$ cat config.mk
export PLATFORM = ihp-sg13g2
export DESIGN_NAME = dbus_router
export DESIGN_NICKNAME = d
export VERILOG_FILES = /design/src/rtl/dbus_router_pkg.sv /design/src/rtl/dbus_addr_match.sv /design/src/rtl/dbus_router.sv
export SDC_FILE = /design/constraint.sdc
export NUM_CORES = 1
export LEC_CHECK = 0
export BUFFER_PORTS_ARGS = -buffer_cell sg13g2_buf_2
export CAP_MARGIN = 5
export CORE_ASPECT_RATIO = 1.75
export CORE_UTILIZATION = 30
export DETAILED_ROUTE_END_ITERATION = 10
export GPL_ROUTABILITY_DRIVEN = 0
export PLACE_DENSITY = 0.69
export SLEW_MARGIN = 20
export SYNTH_ARGS = -nofsm -noshare
export SYNTH_HDL_FRONTEND = slang
export SYNTH_SLANG_ARGS = --single-unit
$ cat constraint.sdc
create_clock -name clk -period 2.5 [get_ports clk]
set_clock_uncertainty 0.1 [all_clocks]
set_input_delay 0.125 -clock clk [delete_from_list [all_inputs] [get_ports clk]]
set_output_delay 0.125 -clock clk [all_outputs]
set_load 0.005 [all_outputs]
$ cat src/rtl/dbus_router_pkg.sv
// Shared types and helpers for the data-bus router and its address decoder.
package dbus_router_pkg;

    typedef enum logic [1:0] {
        DBUS_IDLE = 2'd0,
        DBUS_WAIT = 2'd1,
        DBUS_ERR  = 2'd2
    } dbus_state_e;

    localparam int DBUS_CNT_W = 16;

    // Index width that stays legal for a single-slot router.
    function automatic int dbus_idx_w(input int n);
        return (n > 1) ? $clog2(n) : 1;
    endfunction

endpackage

$ cat src/rtl/dbus_addr_match.sv
// Combinational priority address decoder: lowest-index matching slot wins.
module dbus_addr_match
    import dbus_router_pkg::*;
#(
    parameter int                            WORD_LEN   = 32,
    parameter int                            NUM_DEV    = 4,
    parameter int                            IDX_W      = dbus_idx_w(NUM_DEV),
    parameter logic [NUM_DEV*WORD_LEN-1:0]   BASE_ADDRS = '0,
    parameter logic [NUM_DEV*WORD_LEN-1:0]   ADDR_MASKS = '0
) (
    input  logic [WORD_LEN-1:0] addr_i,
    output logic [NUM_DEV-1:0]  hit_o,
    output logic [IDX_W-1:0]    idx_o,
    output logic                miss_o
);

    logic [NUM_DEV-1:0] raw_hit_s;

    for (genvar k = 0; k < NUM_DEV; k++) begin : g_slot
        assign raw_hit_s[k] = ((addr_i & ADDR_MASKS[k*WORD_LEN +: WORD_LEN])
                               == BASE_ADDRS[k*WORD_LEN +: WORD_LEN]);
    end

    // Descending scan so the lowest hitting index is the last one written.
    always_comb begin
        idx_o = '0;
        for (int k = NUM_DEV - 1; k >= 0; k--) begin
            idx_o = raw_hit_s[k] ? IDX_W'(k) : idx_o;
        end
        miss_o = ~|raw_hit_s;
        hit_o  = miss_o ? '0 : (NUM_DEV'(1) << idx_o);
    end

endmodule

$ cat src/rtl/dbus_router.sv
// Data-bus router: decodes the core request to one device, waits for its
// ready with a timeout, and reports unmapped/timeout errors with sticky capture.
module dbus_router
    import dbus_router_pkg::*;
#(
    parameter int                            WORD_LEN   = 32,
    parameter int                            NUM_DEV    = 4,
    parameter logic [NUM_DEV*WORD_LEN-1:0]   BASE_ADDRS = '0,
    parameter logic [NUM_DEV*WORD_LEN-1:0]   ADDR_MASKS = '0,
    parameter int                            TIMEOUT    = 255
) (
    input  logic                         clk,
    input  logic                         rst_n,
    input  logic                         c_req,
    input  logic                         c_wen,
    input  logic [WORD_LEN-1:0]          c_addr,
    input  logic [WORD_LEN-1:0]          c_wdata,
    output logic [WORD_LEN-1:0]          c_rdata,
    output logic                         c_ack,
    output logic                         c_err,
    output logic [NUM_DEV-1:0]           d_sel,
    output logic                         d_wen,
    output logic [WORD_LEN-1:0]          d_addr,
    output logic [WORD_LEN-1:0]          d_wdata,
    input  logic [NUM_DEV*WORD_LEN-1:0]  d_rdata,
    input  logic [NUM_DEV-1:0]           d_ready,
    output logic                         err_valid,
    output logic [WORD_LEN-1:0]          err_addr,
    input  logic                         err_clr
);

    localparam int                    IDX_W    = dbus_idx_w(NUM_DEV);
    localparam logic [DBUS_CNT_W-1:0] CNT_LAST = DBUS_CNT_W'(TIMEOUT - 1);

    dbus_state_e           state_q, state_d;
    logic [IDX_W-1:0]      sel_q, sel_d;
    logic [DBUS_CNT_W-1:0] cnt_q, cnt_d;
    logic                  err_valid_q, err_valid_d;
    logic [WORD_LEN-1:0]   err_addr_q, err_addr_d;

    logic [NUM_DEV-1:0]    hit_s;
    logic [IDX_W-1:0]      idx_s;
    logic                  miss_s;
    logic [WORD_LEN-1:0]   rdata_sel_s, rdata_s;
    logic                  ready_sel_s, timeout_s, ack_s, err_s, dwen_s;
    logic [NUM_DEV-1:0]    dsel_s;

    dbus_addr_match #(
        .WORD_LEN   (WORD_LEN),
        .NUM_DEV    (NUM_DEV),
        .IDX_W      (IDX_W),
        .BASE_ADDRS (BASE_ADDRS),
        .ADDR_MASKS (ADDR_MASKS)
    ) u_match (
        .addr_i (c_addr),
        .hit_o  (hit_s),
        .idx_o  (idx_s),
        .miss_o (miss_s)
    );

    // Route the latched slot's read data and ready back to the core side.
    always_comb begin
        rdata_sel_s = '0;
        ready_sel_s = 1'b0;
        for (int k = 0; k < NUM_DEV; k++) begin
            rdata_sel_s = (sel_q == IDX_W'(k)) ? d_rdata[k*WORD_LEN +: WORD_LEN] : rdata_sel_s;
            ready_sel_s = (sel_q == IDX_W'(k)) ? d_ready[k] : ready_sel_s;
        end
        timeout_s = (cnt_q == CNT_LAST);
    end

    // FSM, slot and wait-counter registers.
    always_ff @(posedge clk or negedge rst_n) begin
        if (!rst_n) begin
            state_q <= DBUS_IDLE;
            sel_q   <= '0;
            cnt_q   <= '0;
        end else begin
            state_q <= state_d;
            sel_q   <= sel_d;
            cnt_q   <= cnt_d;
        end
    end

    // Next-state logic; ready takes precedence over timeout.
    always_comb begin
        state_d = state_q;
        sel_d   = sel_q;
        cnt_d   = cnt_q;
        case (state_q)
            DBUS_IDLE: begin
                if (c_req && miss_s) begin
                    state_d = DBUS_ERR;
                end else if (c_req) begin
                    state_d = DBUS_WAIT;
                    sel_d   = idx_s;
                    cnt_d   = '0;
                end else begin
                    state_d = DBUS_IDLE;
                end
            end
            DBUS_WAIT: begin
                if (ready_sel_s || timeout_s) begin
                    state_d = DBUS_IDLE;
                end else begin
                    cnt_d = cnt_q + DBUS_CNT_W'(1);
                end
            end
            DBUS_ERR: state_d = DBUS_IDLE;
            default:  state_d = DBUS_IDLE;
        endcase
    end

    // Core/device outputs; read data is forced to zero except on a good ack.
    always_comb begin
        ack_s   = 1'b0;
        err_s   = 1'b0;
        rdata_s = '0;
        dsel_s  = '0;
        dwen_s  = 1'b0;
        case (state_q)
            DBUS_IDLE: begin
                if (c_req && !miss_s) begin
                    dsel_s = hit_s;
                    dwen_s = c_wen;
                end else begin
                    dsel_s = '0;
                end
            end
            DBUS_WAIT: begin
                if (ready_sel_s) begin
                    ack_s   = 1'b1;
                    rdata_s = rdata_sel_s;
                end else if (timeout_s) begin
                    ack_s = 1'b1;
                    err_s = 1'b1;
                end else begin
                    ack_s = 1'b0;
                end
            end
            DBUS_ERR: begin
                ack_s = 1'b1;
                err_s = 1'b1;
            end
            default: ack_s = 1'b0;
        endcase
    end

    // Sticky error capture; a new error beats a concurrent clear.
    always_comb begin
        err_valid_d = err_valid_q;
        err_addr_d  = err_addr_q;
        if (ack_s && err_s) begin
            err_valid_d = 1'b1;
            err_addr_d  = (!err_valid_q || err_clr) ? c_addr : err_addr_q;
        end else if (err_clr) begin
            err_valid_d = 1'b0;
        end else begin
            err_valid_d = err_valid_q;
        end
    end

    // Error capture registers.
    always_ff @(posedge clk or negedge rst_n) begin
        if (!rst_n) begin
            err_valid_q <= 1'b0;
            err_addr_q  <= '0;
        end else begin
            err_valid_q <= err_valid_d;
            err_addr_q  <= err_addr_d;
        end
    end

    assign c_ack     = ack_s;
    assign c_err     = err_s;
    assign c_rdata   = rdata_s;
    assign d_sel     = dsel_s;
    assign d_wen     = dwen_s;
    assign d_addr    = c_addr;
    assign d_wdata   = c_wdata;
    assign err_valid = err_valid_q;
    assign err_addr  = err_addr_q;

endmodule

==> impl_metrics.json, run 1 <==
{
  "max_clock_freq_mhz": 576,
  "avgSynthCellArea_um2": 16.9,
  "metal2_usage_pct": 18.1,
  "grt_pass1_wl_um": 17800,
  "drcViolationCount": 0,
  "place_area_um2": 5950,
  "slew_headroom_pct": 84.8,
  "hold_start": "c_addr[5]",
  "grt_usage_pct": 6.07,
  "clk_pin_slew_ps": 30,
  "r2r_slack_ps": 760,
  "ant_nets": 0,
  "place_ws_ps": 727,
  "fillers": 1005,
  "fin_crit_ps": 1740,
  "finalWirelength_um": 11900,
  "gr-usage-metal4_pct": 0.175,
  "cts.hold.buffers_added": 0,
  "rows": 44,
  "syn-cell-area_um2": 4870,
  "cap_violations": 0,
  "grt_pass1_vias": 2361,
  "die_area_um2": 26700,
  "busiest_layer": "Metal2",
  "crit_path_start": "cnt_q[4]",
  "tightestPinTransition_ps": 381,
  "setup_slack_ps": 763,
  "cts_tree": "done",
  "drt_iter0_markers": 119,
  "final_net_count": 614,
  "period_share_pct": 69.5,
  "cts-root-buf": "buf_8",
  "worstHoldEndpoint": "err_addr[5]",
  "nWellTaps": 0,
  "p_per_area_nw_per_um2": 283,
  "ir_drop_mv": 2.29,
  "drv_fanout": 0,
  "via_per_inst": 5.49,
  "diodes": 0,
  "cp-end-kind": "flip-flop",
  "p_leak_nw": 648,
  "hold_viol_final": 0,
  "holdCritPathClass": "input pin to flip-flop",
  "vias": 2288,
  "grt_max_degree": 9,
  "fin_setup_tns_ps": 0,
  "yosysWarnings": 1,
  "cts_made_buffers": 9,
  "io_pins": 337,
  "final_common_cell": "buf_2",
  "cp_max_fo": 8,
  "areaGrowthSynthToFinish_pct": 27.1,
  "finalMaxSlewViolations": 0,
  "cts.sinks": 50,
  "ys_seq_area_share_pct": 50.3,
  "core_area_um2": 16000,
  "layout_common_cells": "buf_2, dfrbpq_1, and2_1",
  "wl_metal2_um": 7430,
  "synthDistinctLibCells": 29,
  "metal4_length_um": 244,
  "required_ps": 2450,
  "initial_core_util_pct": 30.5,
  "overflow": 0,
  "synth-seq-cells": 50,
  "drtPass1Iterations": 4,
  "stdcell_area_um2": 6190,
  "antenna_found_initial": 0,
  "clk_latency_ps": 170,
  "synthCells": 288,
  "die_height_um": 204,
  "cp.arrival_ps": 1690,
  "die_w_um": 131,
  "grtUsagemetal3_pct": 7.41,
  "status": "complete, no violations",
  "start_kind": "flip-flop",
  "postCtsSetupRepairBufs": 0,
  "clockBufferDepth": 2,
  "synth-main-ff-cell": "dfrbpq_1",
  "r2r_start": "cnt_q[4]",
  "drive_gt1_share_pct": 43.9,
  "critPathKind": "flip-flop to flip-flop",
  "final-setup-viol-count": 0,
  "holdPathStages": 2,
  "reg2regPathDepth": 5,
  "io_buffer_count": 170,
  "route.metal3.wl_um": 4230,
  "worstReg2RegEnd": "err_addr[30]",
  "wl_per_cell_um": 28.5,
  "dpl.hpwl_um": 10200,
  "htree_levels": 3,
  "rsz0062_at_grt": "no",
  "cts_resized": 0
}
==> worst max-delay path by stage <==
stage | end | slack, ps | cells after the start
floorplan | err_addr[0] | 1050 | 6
CTS | err_addr[30] | 720 | 5
detailed placement | err_addr[5] | 730 | 5
global route | err_addr[30] | 600 | 5
global placement | err_addr[3] | 770 | 5
finish | err_addr[30] | 760 | 5
==> synth_stat cells (2+ instances only) <==
| master | count | area, µm² |
|---|---|---|
| a21oi_1 | 7 | 63.5 |
| and2_1 | 35 | 318 |
| and4_1 | 3 | 43.5 |
| buf_1 | 72 | 523 |
| buf_2 | 2 | 18.1 |
| buf_8 | 3 | 70.8 |
| dfrbpq_1 | 50 | 2450 |
| inv_1 | 9 | 49.0 |
| mux2_1 | 32 | 581 |
| mux2_2 | 2 | 39.9 |
| nand2_1 | 5 | 36.3 |
| nand2b_1 | 2 | 18.1 |
| nand3_1 | 9 | 81.6 |
| nand3b_1 | 2 | 25.4 |
| nand4_1 | 6 | 65.3 |
| nor2_1 | 15 | 109 |
| nor2b_1 | 3 | 27.2 |
| nor3_1 | 3 | 27.2 |
| nor4_1 | 2 | 21.8 |
| o21ai_1 | 9 | 81.6 |
| or2_1 | 2 | 18.1 |
| or3_1 | 4 | 50.8 |
| xnor2_1 | 5 | 72.6 |
==> power by group <==
group | internal, mW | switching (mW)
registers | 1.10 | 0.0115
clock network | 0.272 | 0.191
logic | 0.0882 | 0.0835
==> logic make-up (layout without fill, tap and decap cells) <==
kind of cell              Yosys count  in the layout  share of synthesized area, %
and+or+nand+nor                    93             93                          17.9
buffers and inverters              87            214                          13.8
DFF                                50             50                          50.3
muxes                              34             34                          12.7
AOI/OAI and AO/OA                  17             17                          3.28
xor gates and xnor gates            6              6                          1.79
other                               1              3                         0.149
==> registers in the layout (all words and copies together) (netlist names) <==
signal and count:
cnt_q 16, err_valid 1, err_addr 32, state_q 1
==> metrics by stage <==
stage               power, mW  std cells  utilization, %  hold WS [ps]
floorplan                1.21        290               -           122
global placement         1.29        402            37.3           150
detailed placement       1.30        402            37.3           150
CTS                      1.77        417            38.8          43.5
global route             1.82        417            38.8          35.9
finish                   1.75        417            38.8          53.5
==> per-layer routing <==
metal | vias up | part of all wire, %
Metal1 | 1182 | -
Metal2 | 1071 | 62
Metal3 | 35 | 36
Metal4 | 0 | 2.0
Metal5 | - | 0
==> critical path: stages, from the launching register on <==
cell,delay (ps)
dfrbpq_1,210
and4_1,260
nand3_1,180
nor4_2,380
buf_1,290
mux2_1,210
==> area by class of cell <==
class	instances	area, µm²	share of cell area, %
Clock buffer	9	212	3.43
Clock inverter	6	32.7	0.527
Inverter	9	49.0	0.791
Multi-Input combinational cell	150	1740	28.1
Sequential cell	50	2450	39.5
Tie cell	3	21.8	0.351
Timing Repair Buffer	190	1690	27.2
Note: power is estimated with default switching activity, not from simulation.
==> inputs of run 2 (changes only) <==
==> constraint.sdc (replaced) <==
create_clock -name clk -period 1.66 [get_ports clk]
set_clock_uncertainty 0.1 [all_clocks]
set_input_delay 0.083 -clock clk [delete_from_list [all_inputs] [get_ports clk]]
set_output_delay 0.083 -clock clk [all_outputs]
set_load 0.005 [all_outputs]
==> run 2 against run 1 <==
Non-clock buffer count is 10 higher. Sequential power is 50% higher. Sequential share of layout area is 1.0 points lower. Routed wire length is 6.9% higher. Highest routed layer unchanged.
==> impl_metrics.json, run 2 (synthesis gave the netlist of run 1 again) <==
{
  "path_buf_inv": 2,
  "seq_area_um2": 2450,
  "worstReg2RegEnd": "err_addr[5]",
  "period_share_pct": 89.0,
  "grt_pass1_vias": 2407,
  "via_per_inst": 5.56,
  "rsz0062_at_grt": "no",
  "cp_max_fo": 8,
  "cp.depth": 6,
  "grt_pass1_wl_um": 18600,
  "grtUsagemetal3_pct": 7.69,
  "cp_cell_sequence": "and2_1, nand4_1, nor4_2, buf_8, buf_2, mux2_1",
  "antenna_found_initial": 0,
  "holdPathStages": 2,
  "htree_levels": 3,
  "required_ps": 1620,
  "fillers": 1006,
  "critPathKind": "flip-flop to flip-flop",
  "fin_crit_ps": 1480,
  "gr-usage-metal4_pct": 0.175,
  "busiest_layer": "Metal2",
  "hold_viol_final": 0,
  "die_w_um": 131,
  "p_leak_nw": 638,
  "cp-end-kind": "flip-flop",
  "nWellTaps": 0,
  "finalWirelength_um": 12700,
  "vias": 2376,
  "cts_tree": "done",
  "clk_pin_slew_ps": 30,
  "dpl.hpwl_um": 10500,
  "cp.arrival_ps": 1430,
  "p_per_area_nw_per_um2": 419,
  "drt_iter0_markers": 117,
  "hold_start": "c_addr[11]",
  "start_kind": "flip-flop",
  "core_area_um2": 16000,
  "metal2_usage_pct": 19.0,
  "rows": 44,
  "grt_max_degree": 9,
  "status": "complete, no violations",
  "clockBufferDepth": 2,
  "final_net_count": 624,
  "final_common_cell": "buf_2",
  "cts-root-buf": "buf_8",
  "place_ws_ps": 118,
  "r2r_start": "cnt_q[2]",
  "cts.sinks": 50,
  "io_buffer_count": 170,
  "max_clock_freq_mhz": 677,
  "initial_core_util_pct": 30.5,
  "crit_family": "simple AND/OR/NAND/NOR gates",
  "drtPass1Iterations": 4,
  "cpPeakStageDelay_ps": 220,
  "die_area_um2": 26700,
  "final_core_utilization_pct": 39.8,
  "reg2regPathDepth": 6,
  "fin_setup_tns_ps": 0,
  "r2r_slack_ps": 180,
  "worstHoldEndpoint": "err_addr[11]",
  "drv_fanout": 0,
  "drcViolationCount": 0,
  "areaGrowthSynthToFinish_pct": 30.5,
  "cts_made_buffers": 9,
  "holdCritPathClass": "input pin to flip-flop",
  "final-setup-viol-count": 0,
  "ant_nets": 0,
  "slew_headroom_pct": 85.4,
  "io_pins": 337,
  "finalMaxSlewViolations": 0,
  "largest_register_ffs": 32,
  "wl_per_cell_um": 29.8,
  "cp_slowest_cell": "dfrbpq_1",
  "tightestPinTransition_ps": 366,
  "multiInputGateArea_um2": 1740,
  "overflow": 0,
  "diodes": 0,
  "layout_common_cells": "buf_2, dfrbpq_1, and2_1",
  "postCtsSetupRepairBufs": 0,
  "cap_violations": 0,
  "drive_gt1_share_pct": 44.3,
  "ir_drop_mv": 6.24,
  "setup_slack_ps": 182,
  "grt_usage_pct": 6.35,
  "die_height_um": 204,
  "clk_latency_ps": 180
}
==> run 2: changes by cell type in the layout (fill, tap and decap cells not counted), sizes merged <==
cell / delta
dlygate4sd3: +7
buf: +3
==> run 2: worst max path at each step <==
stage                  start            to  slack, ps
detailed placement  cnt_q[2]  err_addr[30]        120
finish              cnt_q[2]   err_addr[5]        180
floorplan           cnt_q[4]   err_addr[0]        210
global placement    cnt_q[2]   err_addr[0]        140
CTS                 cnt_q[2]  err_addr[30]        100
global route        cnt_q[2]  err_addr[15]         90
==> run 2: repair_timing <==
action,in CTS,in global routing
gates resized for setup,0,1
hold buffers,3,4
endpoints found under the setup margin,0,1
hold endpoints to repair,3,4
==> run 2: metal layers <==
metal   share of wire, %  up-vias  routed length (µm)
Metal1                 -     1201                   -
Metal2                63     1132                8050
Metal3                35       43                4470
Metal4               1.6        0                 204
Metal5                 0        -                   0
==> run 2: area by class of cell <==
class,instances,area share [%]
Inverter,9,0.770
Tie cell,3,0.342
Timing Repair Buffer,200,29.2
Clock buffer,9,3.34
Multi-Input combinational cell,150,27.4
Clock inverter,6,0.513
Sequential cell,50,38.5
==> run 2: power by group <==
group          internal, mW  switching (mW)  total, mW
clock network         0.410           0.299      0.709
logic                 0.144           0.132      0.275
registers              1.66          0.0199       1.68
==> run 2: stage by stage <==
stage	std cells	power [mW]	hold slack, ps	cell area (µm²)
after floorplan	290	1.82	80.0	4890
final	427	2.67	12.6	6360
after CTS	423	2.67	0.917	6290
after detailed placement	405	1.96	66.0	6000
after global placement	405	1.96	66.0	6000
after global routing	427	2.75	0.110	6360
==> inputs of run 3 (changes only) <==
--- a/config.mk
+++ b/config.mk
@@ -8,11 +8,12 @@
 export BUFFER_PORTS_ARGS = -buffer_cell sg13g2_buf_2
 export CAP_MARGIN = 5
 export CORE_ASPECT_RATIO = 1.75
+export CORE_MARGIN = 24
 export CORE_UTILIZATION = 30
 export DETAILED_ROUTE_END_ITERATION = 10
 export GPL_ROUTABILITY_DRIVEN = 0
-export PLACE_DENSITY = 0.69
 export SLEW_MARGIN = 20
 export SYNTH_ARGS = -nofsm -noshare
 export SYNTH_HDL_FRONTEND = slang
+export SYNTH_HIERARCHICAL = 1
 export SYNTH_SLANG_ARGS = --single-unit
==> run 3 against run 2 <==
Die area is 79% higher. Area after synthesis is 76% higher. Non-clock buffer count is 162 higher. Global-route usage is 1.6 points higher. Design area is 71% higher. Cell count is 94% higher. Routed wire length is 130% higher. Critical path depth is 1 lower. Power is 77% higher. Register-to-register slack better by 40 ps. Sequential share of layout area is 15 points lower. First-iteration DRC count is 130% higher.
==> impl_metrics.json, run 3 <==
{
  "status": "complete, no violations",
  "synthCells": 578,
  "avgSynthCellArea_um2": 14.9,
  "busiest_layer": "Metal2",
  "die_w_um": 176,
  "yosys.area.top_type": "dfrbpq_1",
  "diodes": 0,
  "ir_drop_mv": 11.5,
  "grt_pass1_wl_um": 41400,
  "fillers": 1818,
  "layout_common_cells": "buf_2, buf_1, nand4_1",
  "antenna_found_initial": 0,
  "core_area_um2": 28000,
  "wl_metal2_um": 13600,
  "start_kind": "flip-flop",
  "holdCritPathClass": "input pin to flip-flop",
  "synth-seq-cells": 53,
  "syn-cell-area_um2": 8600,
  "cp.arrival_ps": 1380,
  "cp-end-kind": "output port",
  "ant_nets": 0,
  "gr-usage-metal4_pct": 0.0850,
  "synth-main-ff-cell": "dfrbpq_1",
  "max_clock_freq_mhz": 640,
  "clk_pin_slew_ps": 30,
  "fin_setup_tns_ps": 0,
  "route.metal3.wl_um": 14600,
  "final_net_count": 1028,
  "via_per_inst": 6.06,
  "clk_latency_ps": 180,
  "tightestPinTransition_ps": 403,
  "p_leak_nw": 1130,
  "grt_usage_pct": 7.95,
  "p_per_area_nw_per_um2": 433,
  "io_buffer_count": 269,
  "ys_seq_area_share_pct": 30.2,
  "areaGrowthSynthToFinish_pct": 26.7,
  "place_area_um2": 10700,
  "rows": 58,
  "cts-root-buf": "buf_8",
  "synth_top_area_share_pct": 30.2,
  "die_area_um2": 47900,
  "metal4_length_um": 713,
  "wl_per_cell_um": 35.0,
  "stdcell_area_um2": 10900,
  "clockBufferDepth": 2,
  "final_common_cell": "buf_2",
  "nWellTaps": 0,
  "slew_headroom_pct": 83.9,
  "cts_made_buffers": 9,
  "finalWirelength_um": 28900,
  "rsz0062_at_grt": "no",
  "grt_pass1_vias": 5229,
  "cp_max_fo": 8,
  "drtPass1Iterations": 6,
  "grtUsagemetal3_pct": 13.7,
  "drcViolationCount": 0,
  "synth_commonest_cells": "buf_1, nand4_1, and2_1",
  "critPathKind": "flip-flop to output port",
  "postCtsSetupRepairBufs": 0,
  "final-setup-viol-count": 0,
  "metal2_usage_pct": 18.5,
  "fin_crit_ps": 1560,
  "finalMaxSlewViolations": 0,
  "hold_viol_final": 0,
  "io_pins": 337,
  "synthDistinctLibCells": 34,
  "cts.sinks": 53,
  "period_share_pct": 94.2,
  "drv_fanout": 0,
  "yosysMostFrequentCell": "buf_1",
  "overflow": 0,
  "drive_gt1_share_pct": 36.4,
  "drt_iter0_markers": 274,
  "cap_violations": 0,
  "die_height_um": 272,
  "cts_tree": "done",
  "required_ps": 1480,
  "ys_top_cells_by_area": "dfrbpq_1, mux4_1, nand4_1",
  "dpl.hpwl_um": 24900,
  "htree_levels": 3,
  "grt_max_degree": 9,
  "yosysWarnings": 4,
  "largest_register_ffs": 32,
  "initial_core_util_pct": 30.7,
  "vias": 5016
}
## run 3: cell types whose count changed in the layout (fill, tap and decap cells not counted), sizes merged, moves of 27 or more
| cell | before | now |
|---|---|---|
| mux2 | 34 | 7 |
| buf | 202 | 371 |
| mux4 | 0 | 33 |
| nand4 | 6 | 70 |
| nor2b | 3 | 37 |
| o21ai | 9 | 37 |
| nand2 | 5 | 39 |
| and2 | 35 | 69 |
| a22oi | 0 | 32 |
## run 3: path summary, 6_finish.rpt
path | cells after the start | slack [ps] | startpoint | end
min in group asynchronous | 1 | 40 | rst_n | err_addr[18]
min reg2reg | 2 | 240 | cnt_q[13] | cnt_q[13]
max reg2reg | 6 | 220 | cnt_q[4] | err_addr[23]
max in group asynchronous | 3 | 890 | rst_n | cnt_q[11]
min | 3 | 30 | c_addr[10] | err_addr[10]
max | 5 | 100 | sel_q[1] | c_rdata[21]
## run 3: metrics by stage
| step | util (%) | worst slack [ps] | std cells | hold slack (ps) | power, mW |
|---|---|---|---|---|---|
| after floorplan | - | 419 | 583 | 80.0 | 3.48 |
| after global placement | 38.1 | 133 | 816 | 66.0 | 3.97 |
| after detailed placement | 38.1 | 87.5 | 816 | 66.0 | 4.00 |
| after CTS | 38.9 | 7.00 | 828 | 10.5 | 4.75 |
| after global routing | 38.9 | 3.82 | 828 | 8.43 | 4.97 |
| final | 38.9 | 96.9 | 828 | 25.8 | 4.72 |
## run 3: layout make-up
class | instances | area (µm²) | area share (%)
Timing Repair Buffer | 362 | 3210 | 29.4
Multi-Input combinational cell | 386 | 4770 | 43.8
Sequential cell | 53 | 2600 | 23.8
Inverter | 8 | 43.5 | 0.400
Tie cell | 7 | 50.8 | 0.466
Clock inverter | 3 | 16.3 | 0.150
Clock buffer | 9 | 212 | 1.95
## run 3: where the power goes
group / switching [mW] / total, mW / internal (mW)
registers: 0.0777 / 1.88 / 1.80
clock network: 0.333 / 0.740 / 0.405
logic: 0.872 / 2.11 / 1.23
total: 1.28 / 4.72 / 3.44
## run 3: routing by layer
| layer | vias up | share of wire [%] |
|---|---|---|
| Metal5 | - | 0.13 |
| Metal4 | 4 | 2.5 |
| Metal3 | 132 | 50 |
| Metal2 | 2296 | 47 |
| Metal1 | 2584 | - |
## run 3: logic make-up (layout without fill, tap and decap cells)
logic type             after synthesis  in the layout  share of synthesized area (%)
multiplexers                        40             40                           16.1
AO/OA/AOI/OAI                       74             74                           8.47
buffers and inverters              137            382                           14.2
AND/OR/NAND/NOR                    265            265                           29.7
other                                2              7                          0.169
XOR/XNOR                             7              7                           1.18
flip-flops                          53             53                           30.2
## run 3: what timing repair did
item | CTS | global route
gates resized for setup | 1 | 2
endpoints found under the setup margin | 8 | 12
hold buffers | 0 | 0
## run 3: worst max-delay path, cell delays in order, from the launching register on
cell and delay, ps:
dfrbpq_1 220, buf_1 170, buf_1 320, mux4_1 320
nor2b_1 80, buf_2 80
